$ cat src/rtl/log_norm_pkg.sv
// Shared widths and types for the 16b fractional log path.
// The LUT stage imports shift_t so its shift_offset input matches this block's output.
package log_norm_pkg;

  localparam int DATA_W  = 16;
  localparam int SHIFT_W = $clog2(DATA_W);

  typedef logic [SHIFT_W-1:0] shift_t;
  typedef logic [DATA_W-1:0]  frac_t;

endpackage

$ cat src/rtl/lod16.sv
// Leading-one detector: index of the most significant set bit, plus a zero flag.
// Purely combinational so any pipeline stage can reuse it.
module lod16
  import log_norm_pkg::*;
(
  input  frac_t  data,
  output shift_t pos,
  output logic   zero
);

  always_comb begin
    // NOTE: every output of a combinational block gets a default first; a path
    // that leaves it unassigned would infer a latch.
    pos = '0;
    // Ascending scan, so the highest set bit is the last one to write pos.
    for (int i = 0; i < DATA_W; i++) begin
      if (data[i]) pos = shift_t'(i);
    end
  end

  assign zero = ~|data;

endmodule

$ cat src/rtl/lod_shift_norm.sv
// Two-stage valid/ready normalizer: leading-one index in stage 1, shift offset and
// left-normalized mantissa in stage 2, plus a saturating accepted-operand counter.
module lod_shift_norm #(
  parameter int DATA_W  = log_norm_pkg::DATA_W,
  parameter int SHIFT_W = log_norm_pkg::SHIFT_W,
  parameter int CNT_W   = 16
) (
  input  logic               clk,
  input  logic               rst,
  input  logic               clr_cnt,
  input  logic               in_valid,
  output logic               in_ready,
  input  logic [DATA_W-1:0]  in_data,
  output logic               out_valid,
  input  logic               out_ready,
  output logic [SHIFT_W-1:0] out_shift_offset,
  output logic [DATA_W-1:0]  out_mant,
  output logic               out_zero,
  output logic [CNT_W-1:0]   op_cnt
);

  logic               s1_valid, s2_valid;
  logic               s1_en, s2_en, accept;
  logic [DATA_W-1:0]  s1_data;
  logic [SHIFT_W-1:0] s1_pos, s1_shift, lod_pos;
  logic               s1_zero, lod_zero;

  // A stage loads when it is empty or its contents move on this cycle.
  assign s2_en    = ~s2_valid | out_ready;
  assign s1_en    = ~s1_valid | s2_en;
  assign in_ready = s1_en;
  assign accept   = in_valid & in_ready;

  lod16 u_lod (
    .data (in_data),
    .pos  (lod_pos),
    .zero (lod_zero)
  );

  // DATA_W is a power of two, so DATA_W-1-p is the bitwise inverse of p.
  // A zero operand has p=0, which yields shift = all ones and mant = 0.
  assign s1_shift = ~s1_pos;

  // NOTE: data registers are reset too, purely so outputs are deterministic
  // after reset; the valid bits alone are what make the pipeline correct.
  always_ff @(posedge clk or posedge rst) begin
    if (rst) begin
      s1_valid <= 1'b0;
      s1_data  <= '0;
      s1_pos   <= '0;
      s1_zero  <= 1'b0;
    end else if (s1_en) begin
      // NOTE: sequential state uses non-blocking assignment so every register
      // samples pre-edge values regardless of statement order.
      s1_valid <= in_valid;
      if (in_valid) begin
        s1_data <= in_data;
        s1_pos  <= lod_pos;
        s1_zero <= lod_zero;
      end
    end
  end

  always_ff @(posedge clk or posedge rst) begin
    if (rst) begin
      s2_valid         <= 1'b0;
      out_shift_offset <= '0;
      out_mant         <= '0;
      out_zero         <= 1'b0;
    end else if (s2_en) begin
      s2_valid <= s1_valid;
      if (s1_valid) begin
        out_shift_offset <= s1_shift;
        out_mant         <= s1_data << s1_shift;
        out_zero         <= s1_zero;
      end
    end
  end

  assign out_valid = s2_valid;

  // Clear has priority over an accept in the same cycle.
  always_ff @(posedge clk or posedge rst) begin
    if (rst) begin
      op_cnt <= '0;
    end else if (clr_cnt) begin
      op_cnt <= '0;
    end else if (accept && (op_cnt != '1)) begin
      op_cnt <= op_cnt + 1'b1;
    end
  end

endmodule

$ cat config.mk
export PLATFORM = ihp-sg13g2
export DESIGN_NAME = lod_shift_norm
export DESIGN_NICKNAME = d
export VERILOG_FILES = /design/src/rtl/log_norm_pkg.sv /design/src/rtl/lod16.sv /design/src/rtl/lod_shift_norm.sv
export SDC_FILE = /design/constraint.sdc
export NUM_CORES = 1
export LEC_CHECK = 0
export ABC_AREA = 1
export BUFFER_PORTS_ARGS = -buffer_cell sg13g2_buf_4
export CAP_MARGIN = 20
export CELL_PAD_IN_SITES_DETAIL_PLACEMENT = 1
export CELL_PAD_IN_SITES_GLOBAL_PLACEMENT = 2
export CORE_UTILIZATION = 38
export CTS_BUF_LIST = sg13g2_buf_4 sg13g2_buf_8 sg13g2_buf_16
export DETAILED_ROUTE_END_ITERATION = 8
export GPL_ROUTABILITY_DRIVEN = 1
export PLACE_DENSITY = 0.95
export SYNTH_ARGS = -nofsm -noshare
export SYNTH_HDL_FRONTEND = slang
export SYNTH_SLANG_ARGS = --single-unit
$ cat constraint.sdc
create_clock -name clk -period 4 [get_ports clk]
set_input_delay 0.6 -clock clk [delete_from_list [all_inputs] [get_ports clk]]
set_output_delay 0.6 -clock clk [all_outputs]
set_load 0.005 [all_outputs]
==> metrics.csv, run 1 <==
stage,metric,value,unit
critical_path,Critical Path Start Type,register,
placed_design,dpl ws,1.79,ns
floorplan,Tapcell Cnt,0,
critical_path,arrival time at the worst endpoint,2.62,ns
grt,initial antenna violation count,0,
routing,# DRC,0,
clock_network,CTS Buffer Depth,2,
floorplan,IO Pins,60,
timing,final setup vio count,0,
timing,RSZ-0062 raised after global routing,no,
min_path,worst hold-check path type,reg -> reg,
critical_path,CP top delay family,simple AND/OR/NAND/NOR gates,
floorplan,Rows,32,
min_path,Hold EP,out_zero,
clock_network,CTS resizes,0,
clock_network,Root Driver,buf_4,
critical_path,CP max stage cell,nand4_1,
clock_network,CTS Sinks,60,
grt,largest net degree at the start of global routing,17,
clock_network,"CTS clk-pin slew, worst paths",0.03,ns
critical_path,Worst R2R Path Depth,12,
grt,GRT overflow,0,
timing,skew final,0.00526,ns
grt,first-pass GRT wire length,21500,um
routing,WL/cell,25.9,um
logic_synthesis,post-synth top area share,50.0,%
timing,setup_tns,0,ns
clock_network,number of buffers created by CTS,17,
logic_synthesis,Syn. warnings,1,
critical_path,"setup slack, reg-to-reg",1.72,ns
critical_path,slowest cell delay on critical path,0.28,ns
outcome,failing checks,fanout limit,
floorplan,initial core utilization,39.3,%
timing,clock period minus final worst setup slack,2.28,ns
finish,Nets,533,
run,max-cap viol count,0,
finish,Area growth syn-to-layout,29.6,%
logic_synthesis,Yosys reg bits,60,
finish,antenna diode count,0,
logic_synthesis,Post-Synthesis Cells,416,
placed_design,GPL Wtd Cong,0.480,
timing,fin. max-slew vios,0,
logic_synthesis,Most used DFF post-synth,dfrbpq_1,
min_path,WHS Path Cells,2,
grt,GRT Total Usage,7.38,%
pwr,LEAKAGE,465,nW
floorplan,die area,0.0254,mm2
critical_path,reg2reg end,op_cnt[4],
timing,worst setup margin,1.72,ns
timing,maximum clock frequency,439,MHz
critical_path,most numerous cell on the critical path,nor3_2,
logic_synthesis,Synth cell types,22,
pwr,PwrDens,280,mW/mm2
logic_synthesis,largest cells by area after synthesis,"dfrbpq_1 50%, nand2_1 11%, o21ai_1 8.3%, inv_1 4.7%, nand3_1 4.3%",
critical_path,Crit Path Class,reg -> reg,
outcome,status,finished with violations,
grt,vias in the first global route,3236,
finish,share of cells above drive strength 1,16.0,%
logic_synthesis,Synth area leader,dfrbpq_1,
clock_network,CTS tree,built,
routing,detailed-route via count,3020,
floorplan,die height,159,um
logic_synthesis,top-count cell post-synth,nand2_1,
clock_network,# Post-CTS Setup Buffers,0,
pwr,overall power,2.13,mW
routing,DRT iter0 DRCs,144,
floorplan,Die X,159,um
timing,"Period Utilization, post-route",57.0,%
timing,max-fanout violation count,1,
placed_design,placed instance area,0.00686,mm2
logic_synthesis,"Seq/Total Area, Yosys",50.0,%
logic_synthesis,synthesized area,0.00588,mm2
critical_path,WP data required,4.34,ns
logic_synthesis,"top cells by count, synth","93 x nand2_1, 60 x dfrbpq_1, 54 x o21ai_1, 51 x inv_1, 28 x nand3_1",
finish,Final Instance Area,0.00762,mm2
logic_synthesis,Syn Area/Cell,14.1,um2
logic_synthesis,Syn Nets,437,
critical_path,RR Startpoint,op_cnt[0],
clock_network,insertion delay to the later sink of the worst-skew pair,0.46,ns
routing,Post-Route WL,13300,um
pwr,maximum vdd drop,7.96,mV
timing,Slew HR,86.9,%
timing,Worst-Margin Slew,0.329,ns
routing,vias per inst,5.88,
timing,final hold violations,0,
floorplan,core box area,0.0150,mm2
placed_design,number of port buffers,59,
placed_design,Detailed Place HPWL,10200,um
critical_path,Crit. End Element,register,
timing,worst hold slack,0.294,ns
critical_path,Worst Path Max Fanout,8,
routing,DR pass1 iterations,4,
clock_network,"Hold-fix buffers, CTS",0,
routing,Routed Antenna Nets,0,
critical_path,worst-path cell chain,nand2_2 > nor3_2 > nand4_1 > nor3_2 > nand4_1 > nor3_2 > nand3_1 > nand2_2 > buf_1 > buf_1 > nand3_1 > nand2_1,
critical_path,number of buffers and inverters on the critical path,2,
min_path,hold_sp,out_zero,
clock_network,H-Tree Depth,4,
[stage by stage]
stage / std cells / utilization, %
after global routing: 514 / 50.9
after floorplan: 416 / -
after CTS: 514 / 50.9
final: 514 / 50.9
after global placement: 493 / 45.8
after detailed placement: 493 / 45.8
[power breakdown]
| group | switching [mW] | internal, mW | total (mW) |
|---|---|---|---|
| logic | 0.160 | 0.154 | 0.313 |
| registers | 0.0439 | 0.934 | 0.978 |
| clock network | 0.229 | 0.613 | 0.843 |
| total | 0.433 | 1.70 | 2.13 |
[routing by layer]
| layer | GRT usage, % | share of wire [%] | wire [um] | vias up |
|---|---|---|---|---|
| Metal4 | 0 | 1.2 | 159 | 0 |
| Metal3 | 11.3 | 43 | 5680 | 37 |
| Metal2 | 19.2 | 56 | 7500 | 1369 |
| Metal1 | - | - | - | 1614 |
| Metal5 | 0 | 0 | 0 | - |
[placed cells by master, fill, tap and decap left out]
cell and count:
a21oi_1 17, buf_4 60, and3_1 1, nor2_1 26, and2_1 2, dfrbpq_1 60
nor3_1 16, a21o_1 2, nor3_2 3, a22oi_1 9, nand2_2 3, o21ai_1 54
nand2b_1 15, buf_16 16, inv_1 55, nor4_1 4, mux2_1 7, nand4_1 6
nand3_1 28, nand2_1 93, nor2b_1 1, buf_1 36
[worst min-delay path, delay by kind of cell (launching register included)]
family | cells | cell delay [ns]
compound gates | 1 | 0.04
flops | 1 | 0.18
simple gates | 1 | 0.04
[flip-flops by register name, summed over array words and instances, names as in the netlist]
signal,flops
out_shift_offset,4
op_cnt,16
s1_valid,1
out_valid,1
s1_zero,1
out_zero,1
s1_pos,4
s1_data,16
out_mant,16
[worst max path at each step]
stage / startpoint / to / slack [ns] / cells after the start
finish: op_cnt[0] / op_cnt[4] / 1.72 / 12
global placement: op_cnt[0] / op_cnt[2] / 2.05 / 12
CTS: op_cnt[0] / op_cnt[4] / 1.74 / 12
global route: op_cnt[0] / op_cnt[2] / 1.50 / 12
floorplan: rst / op_cnt[0] / 2.14 / 1
detailed placement: op_cnt[0] / op_cnt[6] / 1.79 / 12
[cell families (layout without fill, tap and decap cells)]
logic type,count (synthesis),in the layout,share of synthesized area (%)
flip-flops,60,60,50.0
AO/OA/AOI/OAI,82,82,13.0
AND/OR/NAND/NOR,198,198,27.7
buffers and inverters,69,167,7.10
multiplexers,7,7,2.16
[cell type report]
cell class                      instances  area, um2
Clock inverter                          4       21.8
Timing Repair Buffer                   95       1120
Fill cell                            1032       7360
Sequential cell                        60       2940
Clock buffer                           17        740
Inverter                               51        278
Multi-Input combinational cell        287       2520
No activity file was read; power rests on OpenSTA's default activity.
==> run 2, diff against run 1 <==
--- a/config.mk
+++ b/config.mk
@@ -10,11 +10,11 @@
 export CAP_MARGIN = 20
 export CELL_PAD_IN_SITES_DETAIL_PLACEMENT = 1
 export CELL_PAD_IN_SITES_GLOBAL_PLACEMENT = 2
-export CORE_UTILIZATION = 38
+export CORE_UTILIZATION = 36
 export CTS_BUF_LIST = sg13g2_buf_4 sg13g2_buf_8 sg13g2_buf_16
 export DETAILED_ROUTE_END_ITERATION = 8
 export GPL_ROUTABILITY_DRIVEN = 1
-export PLACE_DENSITY = 0.95
+export PLACE_DENSITY = 0.93
 export SYNTH_ARGS = -nofsm -noshare
 export SYNTH_HDL_FRONTEND = slang
 export SYNTH_SLANG_ARGS = --single-unit
==> constraint.sdc (replaced) <==
create_clock -name clk -period 2.3 [get_ports clk]
set_input_delay 0.345 -clock clk [delete_from_list [all_inputs] [get_ports clk]]
set_output_delay 0.345 -clock clk [all_outputs]
set_load 0.005 [all_outputs]
==> run 2 against run 1 <==
Flip-flop and latch count stayed put. Largest power group unchanged. Critical path depth stayed put. Fmax is 11% higher. Total power is 73% higher. Critical path type unchanged. Sequential power is 74% higher. Non-clock buffer count is 1 lower. Core utilization is 2.9 points lower. Largest cell class unchanged. Via count is 1.7% higher. Clock power is 72% higher. Design area hardly changed. Worst setup slack worse by 1.5 ns. The run still ends with fanout limit unresolved.
==> metrics.csv, run 2 (synthesis results as in run 1) <==
stage,metric,value,unit
pwr,maximum vdd drop,3.48,mV
finish,Area growth syn-to-layout,29.5,%
floorplan,die area,0.0265,mm2
critical_path,Worst R2R Path Depth,12,
routing,Metal4 wire len,242,um
clock_network,CTS resizes,0,
min_path,WHS Path Cells,2,
critical_path,WP data required,2.63,ns
grt,first-pass GRT wire length,20800,um
finish,fill cell count,1116,
timing,RSZ-0062 raised after global routing,no,
floorplan,die height,163,um
finish,footprint of the multi-input gates,0.00252,mm2
pwr,fraction of power consumed by the clock network,39.3,%
timing,worst setup margin,0.252,ns
critical_path,arrival time at the worst endpoint,2.38,ns
clock_network,CTS Buffer Depth,2,
floorplan,Die X,163,um
finish,Nets,532,
placed_design,Detailed Place HPWL,9990,um
finish,register area,0.00294,mm2
floorplan,core box area,0.0159,mm2
timing,Slew HR,84.9,%
pwr,LEAKAGE,515,nW
floorplan,IO Pins,60,
routing,WL/cell,24.9,um
finish,largest registers,"op_cnt x16, out_mant x16, s1_data x16",
timing,final setup vio count,0,
pwr,P_sw,742,uW
placed_design,number of port buffers,59,
timing,skew final,0.0132,ns
timing,"Period Utilization, post-route",89.1,%
routing,wire length on Metal2,6960,um
timing,worst hold slack,0.0506,ns
pwr,Comb pwr share,14.8,%
timing,Worst-Margin Slew,0.378,ns
pwr,Sequential Power Share,45.9,%
timing,max-fanout violation count,1,
placed_design,GPL Wtd Cong,0.490,
floorplan,Tapcell Cnt,0,
clock_network,number of buffers created by CTS,17,
timing,setup_tns,0,ns
critical_path,Crit Path Class,reg -> reg,
clock_network,Root Driver,buf_4,
floorplan,Rows,33,
min_path,worst hold-check path type,in -> reg,
outcome,status,finished with violations,
placed_design,dpl ws,0.274,ns
finish,"commonest non-fill, non-tap cell in the layout",nand2_1,
grt,vias in the first global route,3238,
finish,final core utilization,48.0,%
routing,Routed Antenna Nets,0,
grt,largest net degree at the start of global routing,17,
timing,clock period minus final worst setup slack,2.05,ns
routing,DR pass1 iterations,4,
routing,# DRC,0,
pwr,Internal Power,2.96,mW
timing,fin. max-slew vios,0,
routing,DRT iter0 DRCs,132,
grt,GRT overflow,0,
grt,GRT Total Usage,6.92,%
clock_network,# Post-CTS Setup Buffers,0,
pwr,PwrDens,486,mW/mm2
timing,maximum clock frequency,488,MHz
clock_network,insertion delay to the later sink of the worst-skew pair,0.46,ns
grt,initial antenna violation count,0,
critical_path,Worst Path Max Fanout,8,
outcome,failing checks,fanout limit,
finish,antenna diode count,0,
clock_network,CTS tree,built,
finish,most frequent cells in the layout,"93 x nand2_1, 60 x buf_4, 60 x dfrbpq_1",
finish,non-filler instance count after layout,513,
routing,detailed-route via count,3072,
routing,Post-Route WL,12800,um
clock_network,"CTS clk-pin slew, worst paths",0.03,ns
timing,final hold violations,0,
finish,share of cells above drive strength 1,16.0,%
critical_path,Crit. End Element,register,
routing,vias per inst,5.99,
clock_network,H-Tree Depth,4,
run,max-cap viol count,0,
pwr,Sw Share,20.0,%
clock_network,CTS Sinks,60,
floorplan,initial core utilization,37.1,%
routing,WL Metal3,5560,um
critical_path,Critical Path Start Type,register,
clock_network,"Hold-fix buffers, CTS",0,
placed_design,dpl cells,492,
[run 2: changes by cell type in the layout (fill, tap and decap cells not counted)]
cell	previous run	this run
buf_1	36	35
[run 2: power by group through the flow]
stage / Clock [mW] / Sequential (mW) / Combinational [mW]
2_1_floorplan: 0 / 1.69 / 0.282
3_3_place_gp: 0 / 1.71 / 0.531
3_5_place_dp: 0 / 1.71 / 0.548
4_1_cts: 1.47 / 1.70 / 0.556
5_1_grt: 1.53 / 1.72 / 0.614
6_report: 1.45 / 1.70 / 0.547
[run 2: cell type report]
class | count | share of cell area [%]
clock buffers | 17 | 9.72
clock inverters | 4 | 0.286
inverters | 51 | 3.65
multi-input cells | 287 | 33.2
flip-flops and latches | 60 | 38.6
repair buffers | 94 | 14.6
[run 2: through the flow]
step / cell area (um2) / power, mW
2_1_floorplan: 5880 / 1.97
3_3_place_gp: 6850 / 2.24
3_5_place_dp: 6850 / 2.26
4_1_cts: 7610 / 3.73
5_1_grt: 7610 / 3.86
6_report: 7610 / 3.70
[run 2: worst paths after layout]
path	start	to	slack, ns
min reg2reg	s1_data[15]	s1_data[15]	0.30
max in group asynchronous	rst	s1_pos[2]	1.56
max	op_cnt[0]	op_cnt[8]	0.25
min	clr_cnt	op_cnt[15]	0.05
max reg2reg	op_cnt[0]	op_cnt[8]	0.25
min in group asynchronous	rst	op_cnt[13]	0.19
[run 2: worst max-delay path, stage by stage, from the launching register on]
cell	delay, ns
dfrbpq_1	0.25
nand2_2	0.09
nor3_2	0.14
nand4_1	0.21
nor3_2	0.18
nand4_1	0.26
nor3_2	0.17
nand3_1	0.15
nand2_2	0.08
nand2_2	0.11
buf_1	0.17
nand2_1	0.06
nand2_1	0.06
[run 2: metal layers]
metal / up-vias / part of all wire (%) / GRT usage [%]
Metal3: 44 / 44 / 10.4
Metal2: 1418 / 55 / 18.0
Metal1: 1610 / - / -
Metal5: - / 0 / 0
Metal4: 0 / 1.9 / 0.0694
==> run 3, diff against run 2 <==
--- a/config.mk
+++ b/config.mk
@@ -14,7 +14,8 @@
 export CTS_BUF_LIST = sg13g2_buf_4 sg13g2_buf_8 sg13g2_buf_16
 export DETAILED_ROUTE_END_ITERATION = 8
 export GPL_ROUTABILITY_DRIVEN = 1
-export PLACE_DENSITY = 0.93
+export PLACE_DENSITY = 0.92
 export SYNTH_ARGS = -nofsm -noshare
 export SYNTH_HDL_FRONTEND = slang
+export SYNTH_HIERARCHICAL = 1
 export SYNTH_SLANG_ARGS = --single-unit
==> run 3 against run 2 <==
The flow still finishes with violations (fanout limit). First-iteration DRC count increased by 8.3%. Flip-flop and latch count unchanged. Clock skew decreased by 0.0084 ns. Core utilization increased by 0.29 points. Clock power about the same. Fmax increased by 0.41%. Final cell count decreased by 1.8%. Non-clock buffer count decreased by 2. Synthesized cell count decreased by 2.2%. Largest cell class unchanged. Critical path depth unchanged. Design area increased by 1.7%.
==> metrics.csv, run 3 <==
stage,metric,value,unit
outcome,status,finished with violations,
outcome,failing checks,fanout limit,
floorplan,die area,0.0270,mm2
routing,DR pass1 iterations,4,
timing,final hold violations,0,
min_path,WHS Path Cells,3,
run,max-cap viol count,0,
routing,Post-Route WL,12900,um
routing,detailed-route via count,2969,
timing,final setup vio count,0,
logic_synthesis,"Seq/Total Area, Yosys",48.9,%
timing,clock period minus final worst setup slack,2.04,ns
critical_path,arrival time at the worst endpoint,2.37,ns
placed_design,Detailed Place HPWL,10100,um
clock_network,"CTS clk-pin slew, worst paths",0.04,ns
routing,vias per inst,5.89,
critical_path,Crit. End Element,register,
logic_synthesis,Yosys reg bits,60,
critical_path,RR Startpoint,op_cnt[0],
routing,Routed Antenna Nets,0,
clock_network,CTS tree,built,
grt,GRT overflow,0,
critical_path,number of buffers and inverters on the critical path,1,
min_path,hold_sp,in_data[0],
routing,# DRC,0,
clock_network,number of buffers created by CTS,17,
clock_network,Root Driver,buf_4,
logic_synthesis,largest cells by area after synthesis,"dfrbpq_1 49%, nand2_1 9.2%, mux2_1 6.9%, o21ai_1 5.9%, inv_1 4.3%",
placed_design,number of port buffers,59,
timing,setup_tns,0,ns
critical_path,CP max stage cell,dfrbpq_1,
floorplan,core box area,0.0160,mm2
logic_synthesis,synthesized area,0.00601,mm2
routing,Metal4 wire len,129,um
clock_network,"Hold-fix buffers, CTS",0,
clock_network,CTS Sinks,60,
timing,skew final,0.00481,ns
placed_design,GPL Wtd Cong,0.484,
logic_synthesis,Syn Nets,428,
timing,"Period Utilization, post-route",88.7,%
logic_synthesis,"top cells by count, synth","76 x nand2_1, 60 x dfrbpq_1, 47 x inv_1, 39 x o21ai_1, 31 x nor2_1",
clock_network,H-Tree Depth,4,
floorplan,Die X,164,um
logic_synthesis,Most used DFF post-synth,dfrbpq_1,
grt,initial antenna violation count,0,
critical_path,cell count along the critical path,12,
finish,most frequent cells in the layout,"76 x nand2_1, 60 x buf_4, 60 x dfrbpq_1",
floorplan,IO Pins,60,
finish,largest registers,"op_cnt x16, out_mant x16, s1_data x16",
clock_network,insertion delay to the later sink of the worst-skew pair,0.45,ns
logic_synthesis,post-synth top area share,48.9,%
finish,share of cells above drive strength 1,20.2,%
pwr,maximum vdd drop,19.9,mV
logic_synthesis,Syn. warnings,4,
min_path,worst hold-check path type,in -> reg,
grt,largest net degree at the start of global routing,17,
critical_path,slowest cell delay on critical path,0.25,ns
finish,fill cell count,1117,
timing,maximum clock frequency,490,MHz
timing,Worst-Margin Slew,0.324,ns
critical_path,reg2reg end,op_cnt[2],
floorplan,Rows,33,
critical_path,worst-path cell chain,nand2_2 > nor3_2 > nand4_1 > nor3_2 > nand4_1 > nor3_2 > nand3_1 > nand2_2 > nand2_2 > buf_1 > nand2_1 > nand2_1,
floorplan,initial core utilization,37.4,%
routing,WL Metal3,5790,um
routing,WL/cell,25.7,um
finish,Nets,523,
min_path,Hold EP,s1_data[0],
timing,RSZ-0062 raised after global routing,no,
timing,fin. max-slew vios,0,
timing,Slew HR,87.1,%
critical_path,"setup slack, reg-to-reg",0.26,ns
routing,wire length on Metal2,7030,um
grt,GRT Total Usage,6.94,%
clock_network,CTS Buffer Depth,2,
critical_path,CP top delay family,simple AND/OR/NAND/NOR gates,
pwr,LEAKAGE,525,nW
critical_path,WP data required,2.63,ns
grt,vias in the first global route,3322,
grt,first-pass GRT wire length,21300,um
finish,Final Instance Area,0.00775,mm2
critical_path,Crit Path Class,reg -> reg,
critical_path,Worst Path Max Fanout,8,
logic_synthesis,Post-Synthesis Cells,407,
clock_network,# Post-CTS Setup Buffers,0,
finish,"commonest non-fill, non-tap cell in the layout",nand2_1,
placed_design,placed instance area,0.00698,mm2
critical_path,Critical Path Start Type,register,
clock_network,CTS resizes,0,
finish,Area growth syn-to-layout,28.9,%
logic_synthesis,Syn Area/Cell,14.8,um2
timing,max-fanout violation count,1,
logic_synthesis,top-count cell post-synth,nand2_1,
routing,DRT iter0 DRCs,143,
logic_synthesis,Synth cell types,24,
floorplan,die height,164,um
floorplan,Tapcell Cnt,0,
finish,antenna diode count,0,
critical_path,Worst R2R Path Depth,12,
logic_synthesis,Synth area leader,dfrbpq_1,
pwr,PwrDens,480,mW/mm2
[run 3: worst register-to-register path: cells and delay by family (launching register included)]
kind                   cells  stage delay, ns
AND/OR/NAND/NOR           11            1.49
flip-flops                 1            0.25
buffers and inverters      1            0.19
[run 3: worst max path at each step]
stage	start	to	slack (ns)
2_1_floorplan	rst	op_cnt[0]	0.69
3_3_place_gp	op_cnt[0]	op_cnt[4]	0.44
3_5_place_dp	op_cnt[0]	op_cnt[2]	0.26
4_1_cts	op_cnt[0]	op_cnt[2]	0.26
5_1_grt	op_cnt[0]	op_cnt[2]	0.02
6_report	op_cnt[0]	op_cnt[2]	0.26
[run 3: layout make-up]
type / count / area [um2] / share of cell area [%]
Clock inverter: 4 / 21.8 / 0.281
Inverter: 50 / 285 / 3.68
Timing Repair Buffer: 92 / 1100 / 14.2
Multi-Input combinational cell: 281 / 2660 / 34.3
Sequential cell: 60 / 2940 / 37.9
Clock buffer: 17 / 740 / 9.56
[run 3: cells by family (layout without fill, tap and decap cells)]
group | Yosys count | after routing | synth area share [%]
simple gates | 194 | 194 | 27.3
buf+inv | 66 | 163 | 6.82
compound gates | 64 | 64 | 9.99
flops | 60 | 60 | 48.9
mux | 23 | 23 | 6.94
[run 3: power by group]
part / total, mW / switching (mW) / internal [mW]
clock: 1.46 / 0.393 / 1.06
sequential: 1.70 / 0.0761 / 1.62
combinational: 0.557 / 0.271 / 0.286
[run 3: layer usage]
layer	global-route usage [%]	vias to the layer above	part of all wire, %
Metal1	-	1573	-
Metal5	0	-	0
Metal3	11.0	19	45
Metal4	0	0	1.0
Metal2	17.4	1377	54
[run 3: per-stage QoR]
step / hold slack [ns] / setup WS, ns / utilization, % / cells / total power, mW
after global routing: 0.0570 / 0.0246 / 48.3 / 504 / 3.87
after floorplan: 0.276 / 0.692 / - / 407 / 1.99
after detailed placement: 0.295 / 0.265 / 43.5 / 483 / 2.27
final: 0.0814 / 0.260 / 48.3 / 504 / 3.72
after global placement: 0.289 / 0.437 / 43.5 / 483 / 2.26
after CTS: 0.0727 / 0.260 / 48.3 / 504 / 3.75
